[config.mk]
export PLATFORM = asap7
export DESIGN_NAME = result_sig_collect
export DESIGN_NICKNAME = d
export VERILOG_FILES = /design/src/rtl/result_sig_collect.sv
export SDC_FILE = /design/constraint.sdc
export NUM_CORES = 1
export LEC_CHECK = 0
export ABC_AREA = 1
export BUFFER_PORTS_ARGS = -buffer_cell BUFx2_ASAP7_75t_R
export CORE_AREA = 1.5 1.5 22 16.1
export CORNER = TC
export CTS_CLUSTER_SIZE = 28
export DETAILED_ROUTE_END_ITERATION = 7
export DIE_AREA = 0 0 23.5 17.6
export HOLD_SLACK_MARGIN = 12.0
export PLACE_DENSITY_LB_ADDON = 0.2
export SLEW_MARGIN = 20
export SYNTH_ARGS = -nofsm -noshare
export SYNTH_HDL_FRONTEND = slang
export SYNTH_SLANG_ARGS = --single-unit
[constraint.sdc]
# times in ps, capacitances in fF
create_clock -name clk -period 358 [get_ports clk]
set_input_delay 53.7 -clock clk [delete_from_list [all_inputs] [get_ports clk]]
set_output_delay 53.7 -clock clk [all_outputs]
set_load 2 [all_outputs]
[src/rtl/result_sig_collect.sv]
// result_sig_collect: compacts a stream of harness result words into a MISR signature.
// Optional macro RESULT_SIG_SEED_EN adds seed_i; without it the signature starts from all-ones.
`default_nettype none

module result_sig_collect #(
  parameter int           W         = 64,
  parameter logic [W-1:0] POLY      = 64'h000000000000001B,
  parameter int           N_SAMPLES = 1024,
  parameter int           SKIP      = 8
) (
  input  logic         clk,
  input  logic         rst_n,
  input  logic         start_i,
  input  logic         valid_i,
  input  logic [W-1:0] result_i,
`ifdef RESULT_SIG_SEED_EN
  input  logic [W-1:0] seed_i,
`endif
  output logic         busy_o,
  output logic         done_o,
  output logic [W-1:0] sig_o,
  output logic [20:0]  count_o
);

  typedef enum logic [1:0] {
    IDLE = 2'd0,
    FILL = 2'd1,
    ACC  = 2'd2,
    DONE = 2'd3
  } state_t;

  localparam logic [20:0] N_MAX     = 21'(N_SAMPLES);
  localparam logic [20:0] N_LAST    = 21'(N_SAMPLES - 1);
  localparam logic [7:0]  SKIP_LAST = 8'(SKIP - 1);

  state_t         state;
  logic [7:0]     skip_cnt;
  logic [W-1:0]   seed_val;
  logic [W-1:0]   next_sig;

`ifdef RESULT_SIG_SEED_EN
  assign seed_val = seed_i;
`else
  assign seed_val = '1;
`endif

  // Galois-style MISR step with the incoming word folded in
  always_comb begin
    next_sig = {sig_o[W-2:0], 1'b0} ^ (sig_o[W-1] ? POLY : '0) ^ result_i;
  end

  always_ff @(posedge clk or negedge rst_n) begin
    if (!rst_n) begin
      state    <= IDLE;
      sig_o    <= '0;
      count_o  <= '0;
      busy_o   <= 1'b0;
      done_o   <= 1'b0;
      skip_cnt <= '0;
    end else begin
      case (state)
        IDLE, DONE: begin
          if (start_i) begin
            sig_o    <= seed_val;
            count_o  <= '0;
            skip_cnt <= '0;
            busy_o   <= 1'b1;
            done_o   <= 1'b0;
            state    <= (SKIP > 0) ? FILL : ACC;
          end
        end
        FILL: begin
          // pipeline-fill cycles elapse whether or not the harness flags them valid
          skip_cnt <= skip_cnt + 8'd1;
          if (skip_cnt == SKIP_LAST) begin
            state <= ACC;
          end
        end
        ACC: begin
          if (valid_i) begin
            sig_o <= next_sig;
            if (count_o != N_MAX) begin
              count_o <= count_o + 21'd1;
            end
            if (count_o == N_LAST) begin
              state  <= DONE;
              busy_o <= 1'b0;
              done_o <= 1'b1;
            end
          end
        end
        default: begin
          state  <= IDLE;
          busy_o <= 1'b0;
          done_o <= 1'b0;
        end
      endcase
    end
  end

  a_busy_done_excl: assert property (@(posedge clk) disable iff (!rst_n) !(busy_o && done_o));
  a_count_bound:    assert property (@(posedge clk) disable iff (!rst_n) count_o <= N_MAX);

endmodule

`default_nettype wire

# Word level (Yosys, flattened, before mapping)
# Index checks and enable logic that the tools add are counted.
op_classes:
  addsub: 2
  eq_ne: 11
  mux: 23
  bitwise: 2
  reduce_logical: 9
ops:
  columns: ["op", "count"]
  rows:
  - ["2-to-1 mux 64 bit", 2]
  - ["case mux 64 bit (2 select lines)", 1]
  - ["XOR 64 x 5 -> 64 bit", 1]
  - ["XOR 64 bit", 1]
  - ["2-to-1 mux 21 bit", 3]
  - ["case mux 21 bit (2 select lines)", 1]
  - ["adder 21 x 1 -> 21 bit, second input constant", 1]
  - ["equality test 21 x 10 -> 1 bit, second input constant", 1]
  - ["inequality test 21 x 11 -> 1 bit, second input constant", 1]
  - ["case mux 8 bit (2 select lines)", 1]
  - ["AND reduction 4 bit", 3]
  - ["inequality test 2 bit, second input constant", 5]
  - ["adder 8 x 1 -> 8 bit, second input constant", 1]
  - ["equality test 8 x 3 -> 1 bit, second input constant", 1]
  - ["2-to-1 mux 2 bit", 4]
  - ["2-to-1 mux 8 bit", 1]
  - ["2-to-1 mux 1 bit", 6]
  - ["case mux 2 bit (3 select lines)", 1]
  - ["2-to-1 mux 5 bit", 1]
  - ["equality test 2 bit, second input constant", 2]
  - ["case mux 1 bit (2 select lines)", 2]
  - ["nonzero test 2 bit", 2]
  - ["AND reduction 3 bit", 1]
  - ["equality test 2 x 1 -> 1 bit, second input constant", 1]
  - ["3 further kinds", 3]
totals:
  regBits: 97
  output_inout_bits: 87
  word_cells: 53

# Depth between registers and ports, before layout
# Gate-level depths: netlist (run 1).
logic_depth:
  word_depth: 5
  mapped_depth: 9
  depth_no_buf: 8

# Worst setup path after synthesis (run 1)
# OpenSTA, ideal clock, no wires.
synth_path:
  path_kind: "register -> register"
  startpoint: "register state[1]"
  endpoint: "register sig_o[0]"
  setup_ps: 25.8
  arrival_ps: 294.3
  setup_slack_ps: 37.9
  stages_incl_launch_ff: 9
  path_buffers: 2
  period_less_slack_ps: 320.1
  cell_sequence: "DFFASRHQNx1 -> INVx2 -> NOR2x1 -> OAI21x1 -> AOI21x1 -> BUFx2 -> BUFx2 -> AND3x1 -> AOI21x1"
synth_via:
  elab_chain_cells: 4
  elab_cells_between_ends: 9
  cone_classes: "4 x eq/ne; 1 x mux; 4 x reduce/logical"
synth_rtl:
  columns: ["item", "line_no", "rtl"]
  rows:
  - ["start, declared", "36", "state_t state;"]
  - ["start signal, assigned", "69", "state <= (SKIP > 0) ? FILL : ACC;"]
  - ["equality test 2 bit / zero test 2 bit (equally long branches)", "61", "case (state)"]
  - ["OR reduction 2 bit", "61", null]
  - ["inequality test 2 bit (no line) / nonzero test 2 bit (equally long branches)", null, null]
  - ["AND reduction 3 bit (no line)", null, null]
  - ["end signal, assigned", "64", "sig_o <= seed_val;"]
  - ["end signal, assigned", "81", "sig_o <= next_sig;"]
  - ["end, declared", "21", "output logic [W-1:0] sig_o,"]
# Parallel ways exist; a longest one is shown, timed or not.
# A chain may end at the register's enable or synchronous reset.

# Worst setup path in the final report (run 1)
layout_path:
  startpoint: "register state[0]"
  endpoint: "register sig_o[54]"
# Same word-level chain as after synthesis.

==> run metrics, run 1 <==
setup_tns 0 ps; DR vias 6200; simple-gate share of the synthesized area 19.6%; worst slew pin tran 136 ps; slowest CP cell DFFASRHQNx1; xor/xnor cell area share of the yosys netlist 13.0%; design area 108 um^2; total power 0.00162 W; RSZ-0062 raised after global routing no; first-pass GRT wire length 3150 um; Clock Latency Late Sink a little under 70 ps; clk_skew 5.22 ps; f_max roughly 3 GHz; IO buf count 154; Final setup violation count 0; CP most frequent cell AOI21x1; Die Height 17.6 um; share of cells above drive strength 1 about 31%; clock sinks 97; largest net degree at the start of global routing 74; num rows 53; Compound-Gate Fraction of Synth Area 17.4%; Yosys cell types 22; total placed instance area between 100 and 150 um^2; delay-heaviest family, CP simple AND/OR/NAND/NOR gates; ratio of total power to cell area 15100 nW/um^2; M4 routed WL between 150 and 200 um; Cell Chain, Critical Path INVx1, NOR2x1, NAND2x1, AOI21x1, BUFx24, AND3x1, AOI21x1; fin crit share 90.6%; TritonCTS buffer count 9; Crit. Startpoint state[0]; adder-cell share of the synthesized area 0%; # IOs between 150 and 200; Routed WL 2050 um; # diodes 0; vias in the first global route approximately 5600; part of the Yosys area used for sequential elements 42.1%; Hold Fails Final Rpt 0; die area 414 um^2; clock tree root driver cell BUFx4; worst path buffer plus inverter count 2; Starting Density 29.8%; crit path kind reg2reg; status finished clean; area share of the largest cell type after synthesis 42.1%; Worst Hold Class in2async; Max Root-Sink Buffers 2; Yosys top cell by area DFFASRHQNx1; Setup crit start kind register; total of max-cap violations 0; Overflow after GRT 0; worst-path fanout max 67; post-layout min period 324 ps; DRT Pass-1 Iters 3; Pleak 80.0 nW; H-tree depth 3; Final Slew Violations 0; die width 23.5 um; WP data required 408 ps; Layout area overhead 23.5%; area of the mapped netlist 87.3 um^2; M3 WL 813 um; commonest non-fill, non-tap cell in the layout BUFx2; DR WL/cell 2.07 um; ANT nets after route 0; CP arrival 374 ps; Synth area leaders DFFASRHQNx1, XOR2x2, AOI21x1, AND3x1, INVx1; GP Congestion 0.532; DR DRC count 0; largest family of logic cells by synthesized area simple AND/OR/NAND/NOR gates; Gate Count Post-Synth 625; R2R Path Start state[0]; CTS tree built; Synth Warn # 1; Slew Limit Headroom between 50% and 60%; VDD IR max about 0.005 V; nets 945; register clock-pin slew on the reported worst setup and hold paths 31 ps; Core Box Area 293 um^2; Post-Syn Area per Cell 0.140 um^2; Seq cells post-synth 97; via density per instance 6.28; gr usage total 6.04%; wl on M2 959 um; Worst path max stage delay around 82 ps; commonest non-fill, non-tap cells in the layout BUFx2, INVx1, DFFASRHQNx1, TIEHIx1, AOI21x1; DRT iter0 DRCs 127; crit path capture type register; DP Wirelength 1520 um
## routing by layer
metal  global-route usage, %  part of all wire (%)  vias to the layer above
M2                      15.8                    47                     3434
M4                      2.69                   8.9                       85
M1                         -                     -                     2380
M6                         0                     0                        0
M3                      9.74                    40                      299
M5                      1.65                   4.4                        2
M7                         0                     0                        -
## path summary, 6_finish.rpt
| path | depth (start not counted) | to | slack (ps) |
|---|---|---|---|
| max | 7 | sig_o[54] | 34 |
| min | 3 | skip_cnt[5] | 20 |
| max reg2reg | 7 | sig_o[54] | 34 |
| min reg2reg | 1 | sig_o[48] | 62 |
| max in group asynchronous | 4 | sig_o[4] | 233 |
| min in group clk | 4 | sig_o[3] | 30 |
## cell families (layout without fill, tap and decap cells)
| logic type | Yosys count | after routing |
|---|---|---|
| simple gates | 186 | 186 |
| buf+inv | 136 | 297 |
| flops | 97 | 97 |
| other cells | 1 | 97 |
| compound gates | 134 | 134 |
| xor+xnor | 71 | 71 |
## sequential cells by signal (all words and copies together), names as in the netlist
name	cells
sig_o	64
state	2
busy_o	1
done_o	1
skip_cnt	8
count_o	21
## where the power goes
part	switching [W]	internal [W]	leakage (nW)
Clock	0.000119	0.0000677	2.01
Combinational	0.000523	0.000384	60.3
Sequential	0.000107	0.000422	17.6
## cell type report
type                    count  area, um^2
clock inverters             5       0.467
well taps                 106        3.09
tie cells                  97        4.24
clock buffers              11        1.20
inverters                 108        4.77
multi-input cells         391        43.7
repair buffers            173        13.6
flip-flops and latches     97        36.8
fillers                  1513         185
## through the flow
| stage | hold slack [ps] | utilization (%) | setup WS (ps) | instances |
|---|---|---|---|---|
| global route | 16.3 | 36.8 | 19.5 | 988 |
| global placement | 63.5 | 36.1 | 18.9 | 968 |
| CTS | 18.3 | 36.8 | 14.2 | 987 |
| floorplan | 32.5 | - | 37.9 | 721 |
| detailed placement | 64.2 | 36.1 | 15.9 | 968 |
| finish | 20.0 | 36.8 | 33.6 | 988 |
## cell usage after synthesis (all sizes together)
library cell and count:
NOR2 42, AO21 17, AND2 9, OAI22 3
OR3 5, INV 108, NAND2 48, AND3 68
OR2 1, OA21 1, AND4 3, OAI21 34
BUF 28, NAND3 5, NOR3 5, AOI21 76
TIEHI 1, AO32 3, XOR2 71, DFFASRHQN 97
## timing repair
action | in CTS | in global routing
hold buffers | 3 | 0
setup endpoints to repair | 0 | 5
endpoints found under the hold margin | 33 | 0
setup buffers | 0 | 1
resized for setup | 0 | 0
## tightest hold or removal path, cell delays in order
cell and delay (ps):
BUFx2 13, BUFx2 16, BUFx3 38
(Power assumes the default switching activity.)
==> run 2, diff against run 1 <==
CORE_AREA = 1.5 1.5 16.6 12.3   (was 1.5 1.5 22 16.1)
DIE_AREA = 0 0 18.1 13.8   (was 0 0 23.5 17.6)
==> run 2 against run 1 <==
Effect of this change: the flow now finishes with violations (negative setup slack); setup slack got worse by 61 ps; non-clock buffer count shrank 3; global-route usage is 3.2 points higher; combinational power shrank 2.5%; critical path depth is 1 lower; final cell count fell by 3.1%; sequential cell count did not move; clock power barely moved; final area down 0.81%; wire length fell by 7.5%; largest cell class unchanged; largest power group unchanged.
==> run metrics, run 2 (synthesis results as in run 1) <==
total of max-cap violations 0 (unchanged); share of cells above drive strength 1 30.8% (-0.24 points); reg-to-reg slack, setup -28 ps (-61 ps); Clock Latency Late Sink 69 ps (about the same); max FFs per register 64 (unchanged); VDD IR max 0.00682 V (+33%); fin crit share 108% (+17 points); ANT nets after route 0 (unchanged); clock sinks 97 (unchanged); failing checks negative setup slack; DR WL/cell 1.98 um (-4.5%); first-pass GRT wire length 3030 um (-3.9%); Core Util, Final 67.4% (+31 points); vias in the first global route 5928 (+5.4%); worst slew pin tran 251 ps (+116 ps); Routed WL 1890 um (-7.5%); Final Slew Violations 0 (unchanged); register clock-pin slew on the reported worst setup and hold paths 34 ps (+3 ps); DR DRC count 0 (unchanged); IO buf count 154 (unchanged); ratio of total power to cell area 15000 nW/um^2 (-0.65%); H-tree depth 3 (unchanged); fill count 840 (-44%); CP arrival 432 ps (+58 ps); gr usage total 9.27% (+3.2 points); Core Box Area 159 um^2 (-46%); post-CTS sizing 0 (unchanged); Slew Limit Headroom 21.4% (-36 points); clk_skew 5.84 ps (+0.619 ps); num rows 39 (-26%); r2r endpoint sig_o[20]; GP Congestion 0.556 (+4.5%); Die Height 13.8 um (-22%); Layout area overhead 22.5%; Worst Hold Class in2async; RSZ-0062 raised after global routing no; TritonCTS buffer count 9 (unchanged); Reg area 36.8 um^2 (unchanged); commonest non-fill, non-tap cell in the layout BUFx2; status complete, but fails checks; Hold Fails Final Rpt 0 (unchanged); f_max 2.59 GHz (-16%); DRT iter0 DRCs 123 (-3.1%); worst-path fanout max 64 (-4.5%); DRT Pass-1 Iters 4 (+1); die width 18.1 um (-23%); Final setup violation count 39 (+39); multi-input logic area 43.7 um^2 (unchanged); # IOs 155 (unchanged); Max Root-Sink Buffers 2 (unchanged); post-layout min period 386 ps (+61.5 ps); hold_buf cts 2 (-1); WP data required 404 ps (-3 ps); R2R Path Start state[0]; Register-to-Register Path Depth 6 (-1); CTS tree built; largest registers sig_o (64), count_o (21), skip_cnt (8); # diodes 0 (unchanged); clock tree root driver cell BUFx4; Setup crit start kind register; Crit. Startpoint state[0]; via density per instance 6.57 (+4.6%); largest net degree at the start of global routing 75 (+1.4%); nets 942 (-0.32%); die area 250 um^2 (-40%); DP Wirelength 1430 um (-5.9%); Pleak 79.5 nW (-0.56%); total power 0.00160 W (-1.5%); crit path kind reg2reg; Starting Density 55.0% (+25 points); Overflow after GRT 0 (unchanged); DR vias 6284 (+1.4%); crit path capture type register; setup bufs post-CTS 0 (unchanged); Largest Register sig_o; commonest non-fill, non-tap cells in the layout BUFx2, INVx1, DFFASRHQNx1, TIEHIx1, AOI21x1; setup ws final -27.9 ps (-61.5 ps)
==> run 2: worst max-delay path by stage <==
| stage | to | slack, ps | cells past startpoint |
|---|---|---|---|
| final | sig_o[20] | -28 | 6 |
| after global routing | busy_o | 17 | 8 |
| after CTS | done_o | 32 | 8 |
| after detailed placement | done_o | 34 | 8 |
| after global placement | busy_o | 41 | 8 |
| after floorplan | sig_o[0] | 38 | 8 |
==> run 2: cell type report <==
cell class	instances	share of cell area [%]
well taps	78	2.13
clock buffers	9	0.859
multi-input cells	391	40.9
flip-flops and latches	97	34.4
inverters	108	4.46
repair buffers	170	12.3
tie cells	97	3.97
clock inverters	7	1.05
==> run 2: where the power goes <==
part	switching (W)	leakage, nW	internal, W
registers	0.000109	17.6	0.000421
logic	0.000517	59.9	0.000367
clock network	0.000125	2.02	0.0000591
total	0.000752	79.5	0.000847
==> run 2: through the flow <==
step           std cells  setup WS [ps]  setup TNS (ps)  instance area [um^2]  hold WS, ps
4_1_cts              956           31.5               0                   107         16.3
3_3_place_gp         938           41.1               0                   105         63.3
6_report             957          -27.9            -790                   107         23.4
3_5_place_dp         938           34.2               0                   105         64.1
2_1_floorplan        721           37.9               0                  91.5         32.5
5_1_grt              957           16.6               0                   107         22.2
==> run 2: routing by layer <==
metal | vias to the layer above | GRT usage, % | routed length, um
M1 | 2374 | - | -
M3 | 433 | 16.9 | 842
M4 | 89 | 3.89 | 254
M5 | 0 | 2.43 | 73
M6 | 0 | 0 | 0
M2 | 3388 | 22.7 | 721
M7 | - | 0 | 0
==> run 2: critical path, stage by stage, from the launching register on <==
cell	delay [ps]
DFFASRHQNx1	85
NAND2x2	42
OAI21x1	36
AOI21x1	39
INVx3	16
BUFx10	30
AOI21x1	36
==> run 3, diff against run 2 <==
clock period = 430 ps   (was 358 ps; I/O delays follow)
==> run 3 against run 2 <==
Effect of this change: the flow now finishes without violations; global-route usage is 0.15 points lower; non-clock buffer count is 6 lower; clock skew decreased by 0.35 ps; critical endpoint is now count_o[17]; largest cell class unchanged.
==> run metrics, run 3 (synthesis results as in run 1) <==
status finished clean; commonest non-fill, non-tap cell in the layout BUFx2; total of max-cap violations 0 (unchanged); Die Height 13.8 um (unchanged); WP data required 479 ps (+75 ps); Worst Hold Class in2async; first-pass GRT wire length 2980 um (-1.6%); DR vias 6253 (-0.49%); fin crit share 80.6% (-27 points); R2R Path Start state[1]; crit path kind reg2reg; Layout area overhead 21.0%; die width 18.1 um (unchanged); setup ws final 83.4 ps (+111 ps); nets 936 (-0.64%); slowest CP cell DFFASRHQNx1; vias in the first global route 5784 (-2.4%); largest net degree at the start of global routing 57 (-24%); commonest non-fill, non-tap cells in the layout BUFx2, INVx1, DFFASRHQNx1, TIEHIx1, AOI21x1; Setup crit start kind register; setup_tns 0 ps (+790 ps); GP Congestion 0.539 (-3.1%); register clock-pin slew on the reported worst setup and hold paths 30 ps (-4 ps); die area 250 um^2 (unchanged); Final setup violation count 0 (-100%); H-tree depth 3 (unchanged); clock tree root driver cell BUFx4; DP Wirelength 1440 um (+0.37%); fill count 883 (+5.1%); DR WL/cell 1.97 um (-0.43%); design area 106 um^2 (-1.2%); TritonCTS buffer count 9 (unchanged); ANT nets after route 0 (unchanged); Routed WL 1870 um (-1.2%); Starting Density 55.0% (unchanged); DR DRC count 0 (unchanged); Final Slew Violations 0 (unchanged); Pleak 77.9 nW (-2.1%); # IOs 155 (unchanged); Cell Chain, Critical Path INVx2, NOR2x1, OAI21x1, INVx1, NAND2x1, OAI21x1, NOR2x1; CTS tree built; post-layout min period 347 ps (-39.3 ps); DRT iter0 DRCs 73 (-41%); Overflow after GRT 0 (unchanged); RSZ-0062 raised after global routing no; ratio of total power to cell area 12500 nW/um^2 (-17%); Max Root-Sink Buffers 2 (unchanged); worst-path fanout max 8 (-88%); num rows 39 (unchanged); pre-CTS WS 82.4 ps (+48.2 ps); worst slew pin tran 189 ps (-62.4 ps); clk_skew 5.49 ps (-0.351 ps); Hold Fails Final Rpt 0 (unchanged); gr usage total 9.12% (-0.15 points); Worst path max stage delay 75 ps (-10 ps); Slew Limit Headroom 41.0% (+20 points); via density per instance 6.58 (+0.24%); Clock Latency Late Sink 68 ps (about the same); Largest Register sig_o; f_max 2.89 GHz (+11%); total placed instance area 104 um^2 (-0.78%); IO buf count 154 (unchanged); Crit. Startpoint state[1]; largest registers sig_o (64), count_o (21), skip_cnt (8); crit path capture type register; CP arrival 395 ps (-37 ps); Core Box Area 159 um^2 (unchanged); share of cells above drive strength 1 30.3% (-0.56 points); # diodes 0 (unchanged); DRT Pass-1 Iters 4 (unchanged); VDD IR max 0.00678 V (-0.52%); clock sinks 97 (unchanged); Core Util, Final 66.6% (-0.80 points); max FFs per register 64 (unchanged); setup bufs post-CTS 0 (unchanged)
## run 3: area by class of cell
type	instances	area [um^2]	area share (%)
Multi-Input combinational cell	391	43.7	41.4
Sequential cell	97	36.8	34.8
Timing Repair Buffer	164	12.2	11.5
Inverter	108	4.77	4.51
Tie cell	97	4.24	4.02
Tap cell	78	2.27	2.15
Clock buffer	14	1.65	1.56
Clock inverter	1	0.0875	0.0828
## run 3: worst max-delay path, delay by kind of cell (launching register included)
family                 cells  cell delay, ps
AO/OA/AOI/OAI              2              65
AND/OR/NAND/NOR            3             118
flip-flops                 1              75
buffers and inverters      2              66
## run 3: per-layer routing
metal,wire length (um),up-vias,track usage [%]
M6,0,2,0
M3,845,408,16.6
M7,0,-,0
M5,74,2,2.38
M1,-,2361,-
M2,716,3391,22.2
M4,233,89,4.00
## run 3: metrics by stage
step           hold slack (ps)  total power (W)  std cells
6_report                  18.2          0.00132        950
5_1_grt                   21.4          0.00137        950
4_1_cts                   14.3          0.00132        949
3_5_place_dp              63.8          0.00117        934
3_3_place_gp              63.2          0.00116        934
2_1_floorplan             43.3          0.00102        721
## run 3: power breakdown
group	total, W	switching [W]	internal [W]
clock network	0.000158	0.0000870	0.0000707
logic	0.000718	0.000428	0.000289
registers	0.000441	0.0000898	0.000351
## run 3: worst paths after layout
check	endpoint	slack (ps)	cells past startpoint
max in group asynchronous	sig_o[31]	305	3
worst min register to register	sig_o[20]	62	1
min in group clk	skip_cnt[1]	38	3
worst max register to register	count_o[17]	83	7
worst max-delay path	count_o[17]	83	7
worst min-delay path	count_o[1]	18	2
## run 3: what timing repair did
| action | 4_1_cts | 5_1_grt |
|---|---|---|
| hold buffers | 0 | 1 |
| setup endpoints to repair | 0 | 0 |
| endpoints found under the hold margin | 0 | 5 |
| resized for setup | 0 | 0 |
